`config.mk`:
```
export PLATFORM = ihp-sg13g2
export DESIGN_NAME = timer_keypad_loader
export DESIGN_NICKNAME = d
export VERILOG_FILES = /design/src/rtl/timer_keypad_loader.sv
export SDC_FILE = /design/constraint.sdc
export NUM_CORES = 1
export LEC_CHECK = 0
export BUFFER_PORTS_ARGS = -buffer_cell sg13g2_buf_2
export CORE_MARGIN = 24
export CORE_UTILIZATION = 26
export DETAILED_ROUTE_END_ITERATION = 7
export GPL_ROUTABILITY_DRIVEN = 0
export GPL_TIMING_DRIVEN = 0
export HOLD_SLACK_MARGIN = 0.03
export PLACE_DENSITY = 0.53
export SLEW_MARGIN = 20
export SYNTH_ARGS = -nofsm -noshare
export SYNTH_HDL_FRONTEND = slang
export SYNTH_SLANG_ARGS = --single-unit
```
`constraint.sdc`:
```
create_clock -name clock -period 1.5 [get_ports clock]
set_input_delay 0.3 -clock clock [delete_from_list [all_inputs] [get_ports clock]]
set_output_delay 0.3 -clock clock [all_outputs]
set_load 0.1 [all_outputs]
```
`src/rtl/timer_keypad_loader.sv`:
```
// Keypad front end for the microwave countdown timer: digit entry, serial digit load, run/pause/done control.
// Optional done beep is built when LOADER_BEEP_EN is defined.
module timer_keypad_loader #(
  parameter int unsigned MAX_TENS    = 5,
  parameter int unsigned BEEP_CYCLES = 4
) (
  input  logic       clock,
  input  logic       clrn,
  input  logic       key_valid,
  input  logic [3:0] key_code,
  input  logic       timer_zero,
  output logic [3:0] data,
  output logic       loadn,
  output logic       en,
  output logic       tclrn,
  output logic [3:0] entry_mins,
  output logic [3:0] entry_tens,
  output logic [3:0] entry_ones,
  output logic       running,
  output logic       err,
  output logic       done,
  output logic       beep
);

  typedef enum logic [2:0] {S_IDLE, S_LOAD, S_RUN, S_PAUSE, S_DONE} state_t;

  localparam logic [3:0] MAX_T = 4'(MAX_TENS);

  state_t     state_q, state_d;
  logic [3:0] mins_q, mins_d, tens_q, tens_d, ones_q, ones_d;
  logic [3:0] data_q, data_d;
  logic       loadn_q, loadn_d, en_q, en_d, tclrn_q, tclrn_d, err_q, err_d;
  logic [1:0] idx_q, idx_d;
  logic       first_q, first_d;

  logic is_digit, is_start, is_clear;
  assign is_digit = key_valid && (key_code <= 4'd9);
  assign is_start = key_valid && (key_code == 4'd10);
  assign is_clear = key_valid && (key_code == 4'd11);

  always_comb begin
    state_d = state_q;
    mins_d  = mins_q;
    tens_d  = tens_q;
    ones_d  = ones_q;
    data_d  = data_q;
    loadn_d = loadn_q;
    en_d    = en_q;
    tclrn_d = 1'b1;
    err_d   = 1'b0;
    idx_d   = idx_q;
    first_d = 1'b0;
    unique case (state_q)
      S_IDLE: begin
        if (is_digit) begin
          mins_d = tens_q;
          tens_d = ones_q;
          ones_d = key_code;
        end else if (is_clear) begin
          mins_d = '0;
          tens_d = '0;
          ones_d = '0;
        end else if (is_start && ({mins_q, tens_q, ones_q} != '0)) begin
          if (tens_q > MAX_T) begin
            err_d = 1'b1;
          end else begin
            state_d = S_LOAD;
            loadn_d = 1'b0;
            data_d  = mins_q;
            idx_d   = '0;
          end
        end
      end
      // data_q already holds the digit for the current index; stage the next one
      S_LOAD: begin
        if (idx_q == 2'd0) begin
          data_d = tens_q;
          idx_d  = 2'd1;
        end else if (idx_q == 2'd1) begin
          data_d = ones_q;
          idx_d  = 2'd2;
        end else begin
          data_d  = '0;
          loadn_d = 1'b1;
          en_d    = 1'b1;
          idx_d   = '0;
          first_d = 1'b1;
          state_d = S_RUN;
        end
      end
      S_RUN: begin
        if (!first_q && timer_zero) begin
          en_d    = 1'b0;
          state_d = S_DONE;
        end else if (is_clear) begin
          en_d    = 1'b0;
          state_d = S_PAUSE;
        end
      end
      S_PAUSE: begin
        if (is_start) begin
          en_d    = 1'b1;
          first_d = 1'b1;
          state_d = S_RUN;
        end else if (is_clear) begin
          tclrn_d = 1'b0;
          mins_d  = '0;
          tens_d  = '0;
          ones_d  = '0;
          state_d = S_IDLE;
        end
      end
      S_DONE: begin
        if (key_valid) begin
          mins_d  = '0;
          tens_d  = '0;
          ones_d  = '0;
          state_d = S_IDLE;
        end
      end
      default: state_d = S_IDLE;
    endcase
  end

  always_ff @(posedge clock) begin
    if (!clrn) begin
      state_q <= S_IDLE;
      mins_q  <= '0;
      tens_q  <= '0;
      ones_q  <= '0;
      data_q  <= '0;
      loadn_q <= 1'b1;
      en_q    <= 1'b0;
      tclrn_q <= 1'b1;
      err_q   <= 1'b0;
      idx_q   <= '0;
      first_q <= 1'b0;
    end else begin
      state_q <= state_d;
      mins_q  <= mins_d;
      tens_q  <= tens_d;
      ones_q  <= ones_d;
      data_q  <= data_d;
      loadn_q <= loadn_d;
      en_q    <= en_d;
      tclrn_q <= tclrn_d;
      err_q   <= err_d;
      idx_q   <= idx_d;
      first_q <= first_d;
    end
  end

`ifdef LOADER_BEEP_EN
  localparam int unsigned BW = (BEEP_CYCLES > 2) ? $clog2(BEEP_CYCLES) : 1;
  logic          beep_q, beep_d;
  logic [BW-1:0] bcnt_q, bcnt_d;

  always_comb begin
    beep_d = beep_q;
    bcnt_d = bcnt_q;
    if (state_d == S_DONE && state_q != S_DONE) begin
      beep_d = 1'b1;
      bcnt_d = BW'(BEEP_CYCLES - 1);
    end else if (state_d != S_DONE) begin
      beep_d = 1'b0;
      bcnt_d = '0;
    end else if (beep_q) begin
      if (bcnt_q == '0) beep_d = 1'b0;
      else              bcnt_d = bcnt_q - 1'b1;
    end
  end

  always_ff @(posedge clock) begin
    if (!clrn) begin
      beep_q <= 1'b0;
      bcnt_q <= '0;
    end else begin
      beep_q <= beep_d;
      bcnt_q <= bcnt_d;
    end
  end

  assign beep = beep_q;
`else
  assign beep = 1'b0;
`endif

  assign data       = data_q;
  assign loadn      = loadn_q;
  assign en         = en_q;
  assign tclrn      = tclrn_q;
  assign err        = err_q;
  assign entry_mins = mins_q;
  assign entry_tens = tens_q;
  assign entry_ones = ones_q;
  assign running    = (state_q == S_RUN);
  assign done       = (state_q == S_DONE);

endmodule

```
# Word-level counts from Yosys, hierarchy flattened
# Index checks and enable logic that the tools add are counted.
classes:
  reduce_logical: 19
  eq_ne: 18
  n_bitwise: 4
  muxes: 56
  order_cmp: 2
ops:
  columns: ["operator", "count"]
  rows:
  - ["2-to-1 mux 4 bit", 16]
  - ["case mux 4 bit (3 select lines)", 3]
  - ["2-to-1 mux 3 bit", 11]
  - ["inequality test 2 bit (second input constant)", 9]
  - ["case mux 3 bit (5 select lines)", 1]
  - ["2-to-1 mux 1 bit", 14]
  - ["2-to-1 mux 2 bit", 6]
  - ["nonzero test 12 bit", 1]
  - ["AND reduction 5 bit", 2]
  - ["AND reduction 9 bit", 1]
  - ["equality test 4 bit (second input constant)", 2]
  - ["case mux 4 bit (2 select lines)", 1]
  - ["AND reduction 7 bit", 1]
  - ["equality test 3 x 2 -> 1 bit (second input constant)", 2]
  - ["nonzero test 3 bit", 2]
  - ["logical AND 1 bit", 5]
  - ["OR reduction 5 bit", 1]
  - ["> comparator 4 x 3 -> 1 bit (second input constant)", 1]
  - ["<= comparator 4 bit (second input constant)", 1]
  - ["NOT 1 bit", 4]
  - ["case mux 1 bit (2 select lines)", 2]
  - ["case mux 2 bit (2 select lines)", 1]
  - ["equality test 3 x 1 -> 1 bit (second input constant)", 1]
  - ["equality test 3 bit (second input constant)", 1]
  - ["other kinds (10)", 10]
word_totals:
  out_inout_bits: 23
  elab_cells: 110
  register_bits: 26
  in_bits: 8

# Logic depth before layout (Yosys ltp)
# Gate-level depths: netlist of the first run.
depth:
  ltp_word: 7
  depth_mapped: 7
  depth_no_buf: 5

# Worst setup path after synthesis of the first run
# Ideal clock, no wire load.
synth_timing:
  path_kind: "register to register"
  startpoint: "register tens_q[2] (netlist: entry_tens[2])"
  endpoint: "register loadn_q (netlist: loadn)"
  setup_ns: 0.126
  path_buffers: 1
  t_arrival_ns: 1.242
  stages_incl_launch_ff: 7
  slack_ns: 0.133
  period_less_slack_ns: 1.367
  required_time_ns: 1.374
  path_cell_list: "dfrbpq_1 > a21o_1 > or3_1 > a221oi_1 > buf_4 > nor2b_1 > o21ai_1"
synth_via:
  elab_chain_len: 4
  word_cells_on_any_way: 6
  cone_classes: "order compare: 1; eq/ne: 2; reduce/logical: 3"
synth_lines:
  columns: ["element", "line_no", "text"]
  rows:
  - ["start, declared", "30", "logic [3:0] mins_q, mins_d, tens_q, tens_d, ones_q, ones_d;"]
  - ["start signal, assigned", "141", "tens_q <= tens_d;"]
  - ["branches (longest 3 deep; another with > comparator 4 x 3 -> 1 bit)", null, null]
  - ["AND reduction 7 bit (no line) *", null, null]
  - ["end signal, assigned", "144", "loadn_q <= loadn_d;"]
  - ["end, declared", "32", "logic loadn_q, loadn_d, en_q, en_d, tclrn_q, tclrn_d, err_q, err_d;"]
# Every way passes the cells marked *.
# A chain may end at the register's enable or synchronous reset.

# Worst setup path in the final report of the first run
layout_timing:
  startpoint: "input key_valid"
  endpoint: "register loadn_q (netlist: loadn)"
layout_via:
  elab_chain_len: 4
  word_cells_on_any_way: 8
  cone_classes: "eq/ne: 3; reduce/logical: 5"
layout_lines:
  columns: ["element", "line_no", "text"]
  rows:
  - ["start, declared", "9", "input logic key_valid,"]
  - ["logical AND 1 bit", "38", "assign is_start = key_valid && (key_code == 4'd10);"]
  - ["logical AND 1 bit", "63", "end else if (is_start && ({mins_q, tens_q, ones_q} != '0)) begin"]
  - ["inequality test 2 bit (no line)", null, null]
  - ["AND reduction 7 bit (no line) *", null, null]
# Mark *: on every way between the ends. The rest lies on a longest branch, timed or not.

==> summary.txt, run 1 <==
Status -> finished clean
GRT busiest layer -> Metal2
Slowest stage cell, crit path -> a221oi_1
Die width -> 152 um
Max-capacitance violation count -> 0
Final Non-Filler Cells -> 256
Global-route track usage on Metal2 -> 8.40%
DRT iter0 DRCs -> 73
Area leader, netlist -> dfrbpq_1
DR vias/cell -> 5.45
Final wirelength -> 5940 um
Total grt overflow -> 0
Post-CTS Hold Buffers -> 0
CP max FO -> 8
Synth unique cells -> 31
Hpwl dp -> 4730 um
Worst VDD drop -> 4.06 mV
RSZ-0062 raised after global routing -> false
Sequential fraction of the synthesis area -> 45.7%
Final Instance Area -> 3400 um2
Crit path cell chain -> buf_8 -> buf_1 -> nand3b_1 -> or3_1 -> a221oi_1 -> buf_4 -> buf_2 -> nor2b_1 -> o21ai_1
Final Hold Vio Count -> 0
Die height -> 152 um
Endpoints failing setup -> 0
Io pins -> 31
H-tree levels -> 2
Row count -> 26
Post-route ant nets -> 0
Worst setup path category -> primary input to register
Mapped Area -> 2790 um2
Cells after Synth -> 186
Post-synth top area share -> 45.7%
Fmax -> 0.720 GHz
Mean Syn Cell Area -> 15.0 um2
Yosys warnings -> 1
CTS Sinks -> 26
Tightest Pin Transition -> 259 ps
Area growth syn-to-layout -> 21.9%
Max Root-Sink Buffers -> 2
Metal3 Usage GRT -> 6.06%
Reg2Reg Setup Slack -> 120 ps
Synth top area cells -> dfrbpq_1 (46%), o21ai_1 (6.5%), nand2_1 (5.7%)
Layout Nets -> 264
1st-pass router iterations -> 4
Fraction of layout cells with a size suffix above 1 -> 17.2%
Root Driver -> buf_4
Yosys reg bits -> 26
Cells after DPL -> 248
Reg clk slew, reported paths -> 50 ps
CTS tree -> done
Global-route wire length before repair -> 9240 um
Crit end category -> register
Cell leakage power -> 426 nW
Main synth FF type -> dfrbpq_1
Min-Delay Path Class -> primary input to register
Biggest cell delay along the critical path -> 200 ps
Cell area power density -> 406 nW/um2
Worst Path Required -> 1580 ps
Final Skew -> 9.87 ps
Max-slew headroom -> 89.7%
Vias in the first global route -> 1479
Core ar. -> 10100 um2
Max-fanout violation count -> 0
Initial core utilization -> 27.5%
DRC -> 0
Worst skew pair latency -> 200 ps
Die area -> 23000 um2
CTS Buf Count -> 5
GR Util Metal4 -> 0%
GR Util All Layers -> 3.56%
Layout filler cell count -> 714
Via count -> 1396
Placed Instance Area -> 3290 um2
Largest net degree at the start of global routing -> 9
Wire per inst -> 23.2 um
Startpoint types -> primary input
Minimum clock period -> 1390 ps
ANT cells -> 0
Max-slew violations -> 0
Crit path DAT -> 1470 ps
Final period utilization -> 92.6%
Initial antenna violation count -> 0
Util after Layout -> 33.5%
PortBufs -> 27
Tap cells -> 0
[layout make-up]
cell class | count | area (um2) | share of cell area, %
Tie cell | 27 | 196 | 5.76
Clock inverter | 2 | 10.9 | 0.320
Timing Repair Buffer | 38 | 343 | 10.1
Sequential cell | 26 | 1270 | 37.5
Inverter | 18 | 98.0 | 2.88
Multi-Input combinational cell | 128 | 1250 | 36.9
Buffer | 12 | 152 | 4.48
Clock buffer | 5 | 72.6 | 2.13
[Yosys cell counts (3+ instances only)]
| cell | n |
|---|---|
| nand3b_1 | 3 |
| nand3_1 | 12 |
| nor2b_1 | 8 |
| a21oi_1 | 10 |
| inv_1 | 18 |
| nor3_1 | 4 |
| nand2_1 | 22 |
| and2_1 | 7 |
| o21ai_1 | 20 |
| buf_1 | 7 |
| a22oi_1 | 4 |
| nor4_1 | 4 |
| nand2b_1 | 7 |
| nor2_1 | 6 |
| dfrbpq_1 | 26 |
| mux2_1 | 7 |
[stage by stage]
stage               TNS, ps  total power (W)  hold slack (ps)  setup slack (ps)
finish                    0          0.00138              284               111
global route              0          0.00144              268              6.51
CTS                       0          0.00139              272              36.0
detailed placement    -1310          0.00111              287              -172
global placement          0          0.00111              287              48.4
floorplan                 0          0.00107              335               133
[sequential cells by signal, indices dropped and copies added (netlist names), 2 cells and up]
signal      count
data            4
entry_mins      4
entry_ones      4
entry_tens      4
idx_q           2
state_q         3
[path summary, 6_finish.rpt]
| path | startpoint | endpoint | cells after the start |
|---|---|---|---|
| hold reg to reg | data[0] | data[0] | 2 |
| setup / recovery | key_valid | loadn | 9 |
| setup reg to reg | state_q[2] | entry_mins[1] | 9 |
| hold / removal | key_code[0] | entry_ones[0] | 3 |
[layer usage]
layer	part of all wire (%)	wire length, um
Metal5	0	0
Metal4	0.86	51
Metal3	47	2780
Metal2	52	3110
[power by group]
group          internal, W  switching [W]
Combinational    0.0000461       0.000101
Sequential        0.000942     0.00000971
Clock             0.000127       0.000153
Total              0.00112       0.000264
[cell families (layout without fill, tap and decap cells)]
logic type	after synthesis	count (layout)	share of synthesized area, %
compound gates	38	38	13.3
other cells	2	27	0.521
mux	7	7	4.55
flops	26	26	45.7
simple gates	82	82	26.5
xor+xnor	1	1	0.521
buf+inv	30	75	8.98
[timing repair]
item	4_1_cts	5_1_grt
resized for setup	1	6
endpoints found under the setup margin	3	15
setup buffers	0	1
pin swaps	0	1
[layout by cell type, fill, tap and decap left out, drive strengths merged]
cell type,Yosys,routed
buf,12,55
dfrbpq,26,26
tiehi,1,26
nand2,22,22
inv,18,20
o21ai,20,20
nand3,12,12
a21oi,10,10
nor2b,8,8
and2,8,8
nand2b,7,7
mux2,7,7
nor2,6,6
nor3,5,5
nor4,4,4
a22oi,4,4
nand3b,3,3
a21o,2,2
a221oi,2,2
or2,2,2
nand4,2,2
and4,2,2
or3,1,1
xor2,1,1
tielo,1,1
[critical path, delay by kind of cell]
kind                   cells  cell delay (ps)
buffers and inverters      4              470
AND/OR/NAND/NOR            3              440
AO/OA/AOI/OAI              2              260
(Power assumes the default switching activity.)
==> run 2: changes to the inputs <==
Settings changed: CORE_ASPECT_RATIO set to 0.75.
==> run 2 against run 1 <==
Net effect:
- utilization fell by 0.73 points
- hold slack got worse by 4.5 ps
- fmax fell by 1.4%
- first-iteration DRC count fell by 1.4%
- sequential power barely moved
- via count did not move
- clock power rose by 2%
- cell area rose by 0.21%
- routed wire length rose by 2.7%
- register-to-register slack barely moved
- critical path type unchanged
- highest routed layer unchanged
==> summary.txt, run 2 (same netlist as run 1, synthesis figures left out) <==
Die height -> 138 um
Placed Instance Area -> 3290 um2
Cell leakage power -> 442 nW
1st-pass router iterations -> 4
Area growth syn-to-layout -> 22.2%
Most common cell after layout, fill and taps aside -> buf_2
Final Non-Filler Cells -> 257
DRT iter0 DRCs -> 72
Minimum clock period -> 1410 ps
Max-slew headroom -> 91.2%
CP max FO -> 8
Worst VDD drop -> 5.49 mV
Die area -> 23100 um2
Most frequent CP cell -> buf_2
Layout filler cell count -> 727
Max-slew violations -> 0
DRC -> 0
Fraction of layout cells with a size suffix above 1 -> 17.1%
Total grt overflow -> 0
DR WL Metal4 -> 78 um
Final wirelength -> 6100 um
Die width -> 168 um
Worst Path Required -> 1580 ps
CTS tree -> done
PortBufs -> 27
RSZ-0062 raised after global routing -> false
CTS Buf Count -> 5
Root Driver -> buf_4
Wire per inst -> 23.7 um
Via count -> 1396
Final period utilization -> 93.9%
Setup TNS -> 0 ps
Final Skew -> 8.52 ps
Crit path cell chain -> buf_8 -> buf_2 -> nand3b_1 -> or3_1 -> a221oi_1 -> buf_4 -> buf_2 -> nor2b_1 -> o21ai_1
Post-CTS Hold Buffers -> 0
Worst skew pair latency -> 200 ps
Final Instance Area -> 3410 um2
Post-route ant nets -> 0
Biggest cell delay along the critical path -> 230 ps
GR Util All Layers -> 3.66%
Min-Delay Path Class -> primary input to register
Metal2 Routed Length -> 2770 um
Slowest stage cell, crit path -> a221oi_1
Crit end category -> register
Row count -> 23
Layout Nets -> 265
Worst path top cell family by delay -> buffers and inverters
Tightest Pin Transition -> 221 ps
Max Root-Sink Buffers -> 2
Initial core utilization -> 26.8%
Cells after DPL -> 248
Global-route wire length before repair -> 9630 um
Crit path DAT -> 1490 ps
DR vias/cell -> 5.43
Reg clk slew, reported paths -> 50 ps
Vias in the first global route -> 1496
Metal3 routed WL -> 3250 um
Buf/Inv on CP -> 4
ANT cells -> 0
Startpoint types -> primary input
Final Hold Vio Count -> 0
Core ar. -> 10400 um2
H-tree levels -> 2
Max-fanout violation count -> 0
Largest net degree at the start of global routing -> 9
CTS Sinks -> 26
Worst setup path category -> primary input to register
Status -> finished clean
Fmax -> 0.710 GHz
Endpoints failing setup -> 0
Commonest non-fill, non-tap cells in the layout -> buf_2 (31), dfrbpq_1 (26), tiehi (26), nand2_1 (22)
Util after Layout -> 32.8%
Max-capacitance violation count -> 0
Io pins -> 31
Tap cells -> 0
Initial antenna violation count -> 0
Cell area power density -> 407 nW/um2
Hpwl dp -> 4910 um
-- run 2: cell count changes in the layout (fill, tap and decap cells not counted), sizes merged --
cell	change
buf	+1
-- run 2: final timing paths --
kind	startpoint	endpoint	slack, ps	depth (start not counted)
worst max-delay path	key_valid	loadn	90	9
worst min-delay path	key_code[0]	entry_ones[0]	280	3
worst max register to register	state_q[2]	entry_tens[1]	110	8
worst min register to register	data[1]	data[1]	300	2
-- run 2: cell type report --
class                   count  area (um2)  area share, %
flip-flops and latches     26        1270           37.4
tie cells                  27         196           5.75
plain buffers              12         152           4.47
inverters                  18        98.0           2.88
repair buffers             39         350           10.3
clock buffers               5        72.6           2.13
multi-input cells         128        1250           36.8
clock inverters             2        10.9          0.319
-- run 2: what timing repair did --
item	4_1_cts	5_1_grt
setup buffers	0	2
setup endpoints to repair	1	13
pin swaps	0	2
resized for setup	1	6
gates cloned	0	0
-- run 2: routing by layer --
metal | global-route usage [%] | share of wire [%]
Metal3 | 7.08 | 53
Metal2 | 7.55 | 45
Metal4 | 0 | 1.3
Metal5 | 0 | 0
-- run 2: per-stage QoR --
stage               hold WS (ps)  worst slack (ps)  power (W)
detailed placement           289              -199    0.00111
global placement             286              50.4    0.00111
CTS                          274              12.9    0.00140
global route                 263              5.32    0.00144
floorplan                    335               133    0.00107
finish                       280              91.5    0.00139
-- run 2: worst min-delay path: stages --
cell and delay, ps:
buf_2 70, nand2_1 40, o21ai_1 40
-- run 2: power breakdown --
part | internal (W) | switching [W]
clock network | 0.000128 | 0.000160
logic | 0.0000465 | 0.000102
registers | 0.000942 | 0.00000979
total | 0.00112 | 0.000272
==> run 3: changes to the inputs <==
Settings changed: ABC_AREA set to 1, CORE_UTILIZATION 26 to 50, PLACE_DENSITY 0.53 to 0.83.
==> run 3 against run 2 <==
Net effect:
- die area shrank 33%
- total power grew 60%
- clock-buffer cell count is the same
- cell area grew 0.59%
- fmax grew 9.4%
- sequential share of layout area shrank 0.22 points
- critical path type is now register to register
- largest power group unchanged
==> summary.txt, run 3 <==
Most common cell after layout, fill and taps aside -> buf_2
Total grt overflow -> 0
Max-slew violations -> 0
Post-CTS resize count -> 0
Hpwl dp -> 4670 um
Final Hold Vio Count -> 0
Wire per inst -> 20.8 um
ANT cells -> 0
Die width -> 135 um
Cell leakage power -> 126 nW
CP max FO -> 8
Post-synth top cells -> dfrbpq_1 (26), nand2_1 (24), nand3_1 (24), a21oi_1 (20), nor2_1 (19)
Main synth FF type -> dfrbpq_1
Biggest cell delay along the critical path -> 240 ps
Synth unique cells -> 22
Buf/Inv on CP -> 3
Global-route wire length before repair -> 9560 um
Max-fanout violation count -> 0
Layout Nets -> 282
Largest net degree at the start of global routing -> 9
Core ar. -> 5250 um2
R2R cell count -> 10
Endpoints failing setup -> 0
Final Skew -> 4.77 ps
Fmax -> 0.777 GHz
RSZ-0062 raised after global routing -> false
Post-CTS Setup Bufs -> 0
Root Driver -> buf_4
Reg2Reg Setup Slack -> 210 ps
GR Util All Layers -> 5.54%
Top-count cell post-synth -> dfrbpq_1
DRT iter0 DRCs -> 141
Post-route ant nets -> 0
Reg clk slew, reported paths -> 50 ps
Sequential fraction of the synthesis area -> 44.6%
Post-synth top area share -> 44.6%
Via count -> 1465
Cells after Synth -> 207
DR vias/cell -> 5.35
Area growth syn-to-layout -> 19.9%
Die area -> 15400 um2
Initial core utilization -> 54.4%
Hold Path Depth -> 3
Worst Path Required -> 1570 ps
Hold EP -> data[3]
Worst setup path category -> register to register
Vias in the first global route -> 1589
Worst path top cell family by delay -> simple AND/OR/NAND/NOR gates
Area leader, netlist -> dfrbpq_1
Commonest non-fill, non-tap cells in the layout -> buf_2 (32), dfrbpq_1 (26), tiehi (26), nand3_1 (24), nand2_1 (24)
Most frequent CP cell -> nand2_2
CTS Sinks -> 26
FF-to-FF End -> entry_tens[3]
Fraction of layout cells with a size suffix above 1 -> 26.3%
Final Non-Filler Cells -> 274
Yosys warnings -> 1
Io pins -> 31
CTS tree -> done
Reg-to-reg startpoint -> state_q[2]
Cells after DPL -> 267
Worst VDD drop -> 10.7 mV
Metal2 Routed Length -> 2760 um
Yosys reg bits -> 26
Cell area power density -> 647 nW/um2
Crit path DAT -> 1360 ps
CTS Buf Count -> 5
H-tree levels -> 2
Mapped Area -> 2860 um2
Worst skew pair latency -> 200 ps
Final period utilization -> 85.8%
Mean Syn Cell Area -> 13.8 um2
Status -> finished clean
DRC -> 0
Final wirelength -> 5710 um
Crit end category -> register
Post-CTS Hold Buffers -> 0
Min-Delay Path Class -> primary input to register
Row count -> 16
Max Used Layer -> Metal4
1st-pass router iterations -> 4
Layout filler cell count -> 293
Initial antenna violation count -> 0
PortBufs -> 28
Crit path cell chain -> nor2_2 -> nand2_2 -> inv_2 -> nand2_2 -> nand2_2 -> nand2_2 -> buf_8 -> buf_1 -> o21ai_1 -> a21oi_1
Tap cells -> 0
Slowest stage cell, crit path -> dfrbpq_1
Startpoint types -> register
Die height -> 113 um
Min-delay src -> clrn
Setup TNS -> 0 ps
Minimum clock period -> 1290 ps
Synth top area cells -> dfrbpq_1 (45%), nand3_1 (7.6%), a21oi_1 (6.3%)
Metal3 routed WL -> 2740 um
Tightest Pin Transition -> 219 ps
Max-capacitance violation count -> 0
DR WL Metal4 -> 207 um
Max-slew headroom -> 91.3%
Max Root-Sink Buffers -> 2
==> run 3: how the worst max path moves through the flow <==
| stage | cells after the start | to | start | slack, ps |
|---|---|---|---|---|
| detailed placement | 12 | entry_tens[3] | key_code[2] | 90 |
| CTS | 4 | done | state_q[1] | 210 |
| global route | 9 | entry_mins[2] | state_q[1] | 60 |
| finish | 10 | entry_tens[3] | state_q[2] | 210 |
| global placement | 12 | data[3] | key_code[2] | 250 |
| floorplan | 10 | data[0] | entry_tens[1] | 270 |
==> run 3: layout make-up <==
class | instances | area [um2] | share of cell area, %
clock buffers | 5 | 72.6 | 2.12
repair buffers | 35 | 305 | 8.89
plain buffers | 7 | 74.4 | 2.17
multi-input cells | 155 | 1390 | 40.6
flip-flops and latches | 26 | 1270 | 37.2
tie cells | 27 | 196 | 5.72
clock inverters | 2 | 10.9 | 0.318
inverters | 17 | 105 | 3.07
==> run 3: kinds of logic after synthesis <==
group	Yosys count	share of synthesized area (%)
flip-flops	26	44.6
buffers and inverters	24	6.29
other	2	0.508
AO/OA/AOI/OAI	33	10.5
AND/OR/NAND/NOR	122	38.2
==> run 3: per-stage QoR <==
| step | utilization [%] | hold slack, ps | worst slack (ps) | instance area, um2 | total power, W |
|---|---|---|---|---|---|
| detailed placement | 63.6 | 297 | 89.9 | 3340 | 0.00196 |
| global placement | 62.7 | 280 | 252 | 3290 | 0.00192 |
| floorplan | - | 287 | 271 | 3040 | 0.00178 |
| CTS | 65.2 | 251 | 207 | 3430 | 0.00223 |
| global route | 65.2 | 251 | 62.8 | 3430 | 0.00234 |
| finish | 65.2 | 256 | 213 | 3430 | 0.00222 |
==> run 3: tightest hold or removal path, stage by stage <==
cell and delay, ps:
buf_2 60, nand2_2 30, nor2_2 20
==> run 3: where the power goes <==
group	total [W]	internal [W]	switching [W]
Combinational	0.000844	0.000243	0.000600
Clock	0.000273	0.000127	0.000146
Sequential	0.00110	0.00105	0.0000529
Total	0.00222	0.00142	0.000799
==> run 3: routing by layer <==
layer   global-route usage (%)  up-vias
Metal2                    13.1      620
Metal5                       0        -
Metal3                    9.37       43
Metal4                  0.0918        0
Metal1                       -      802
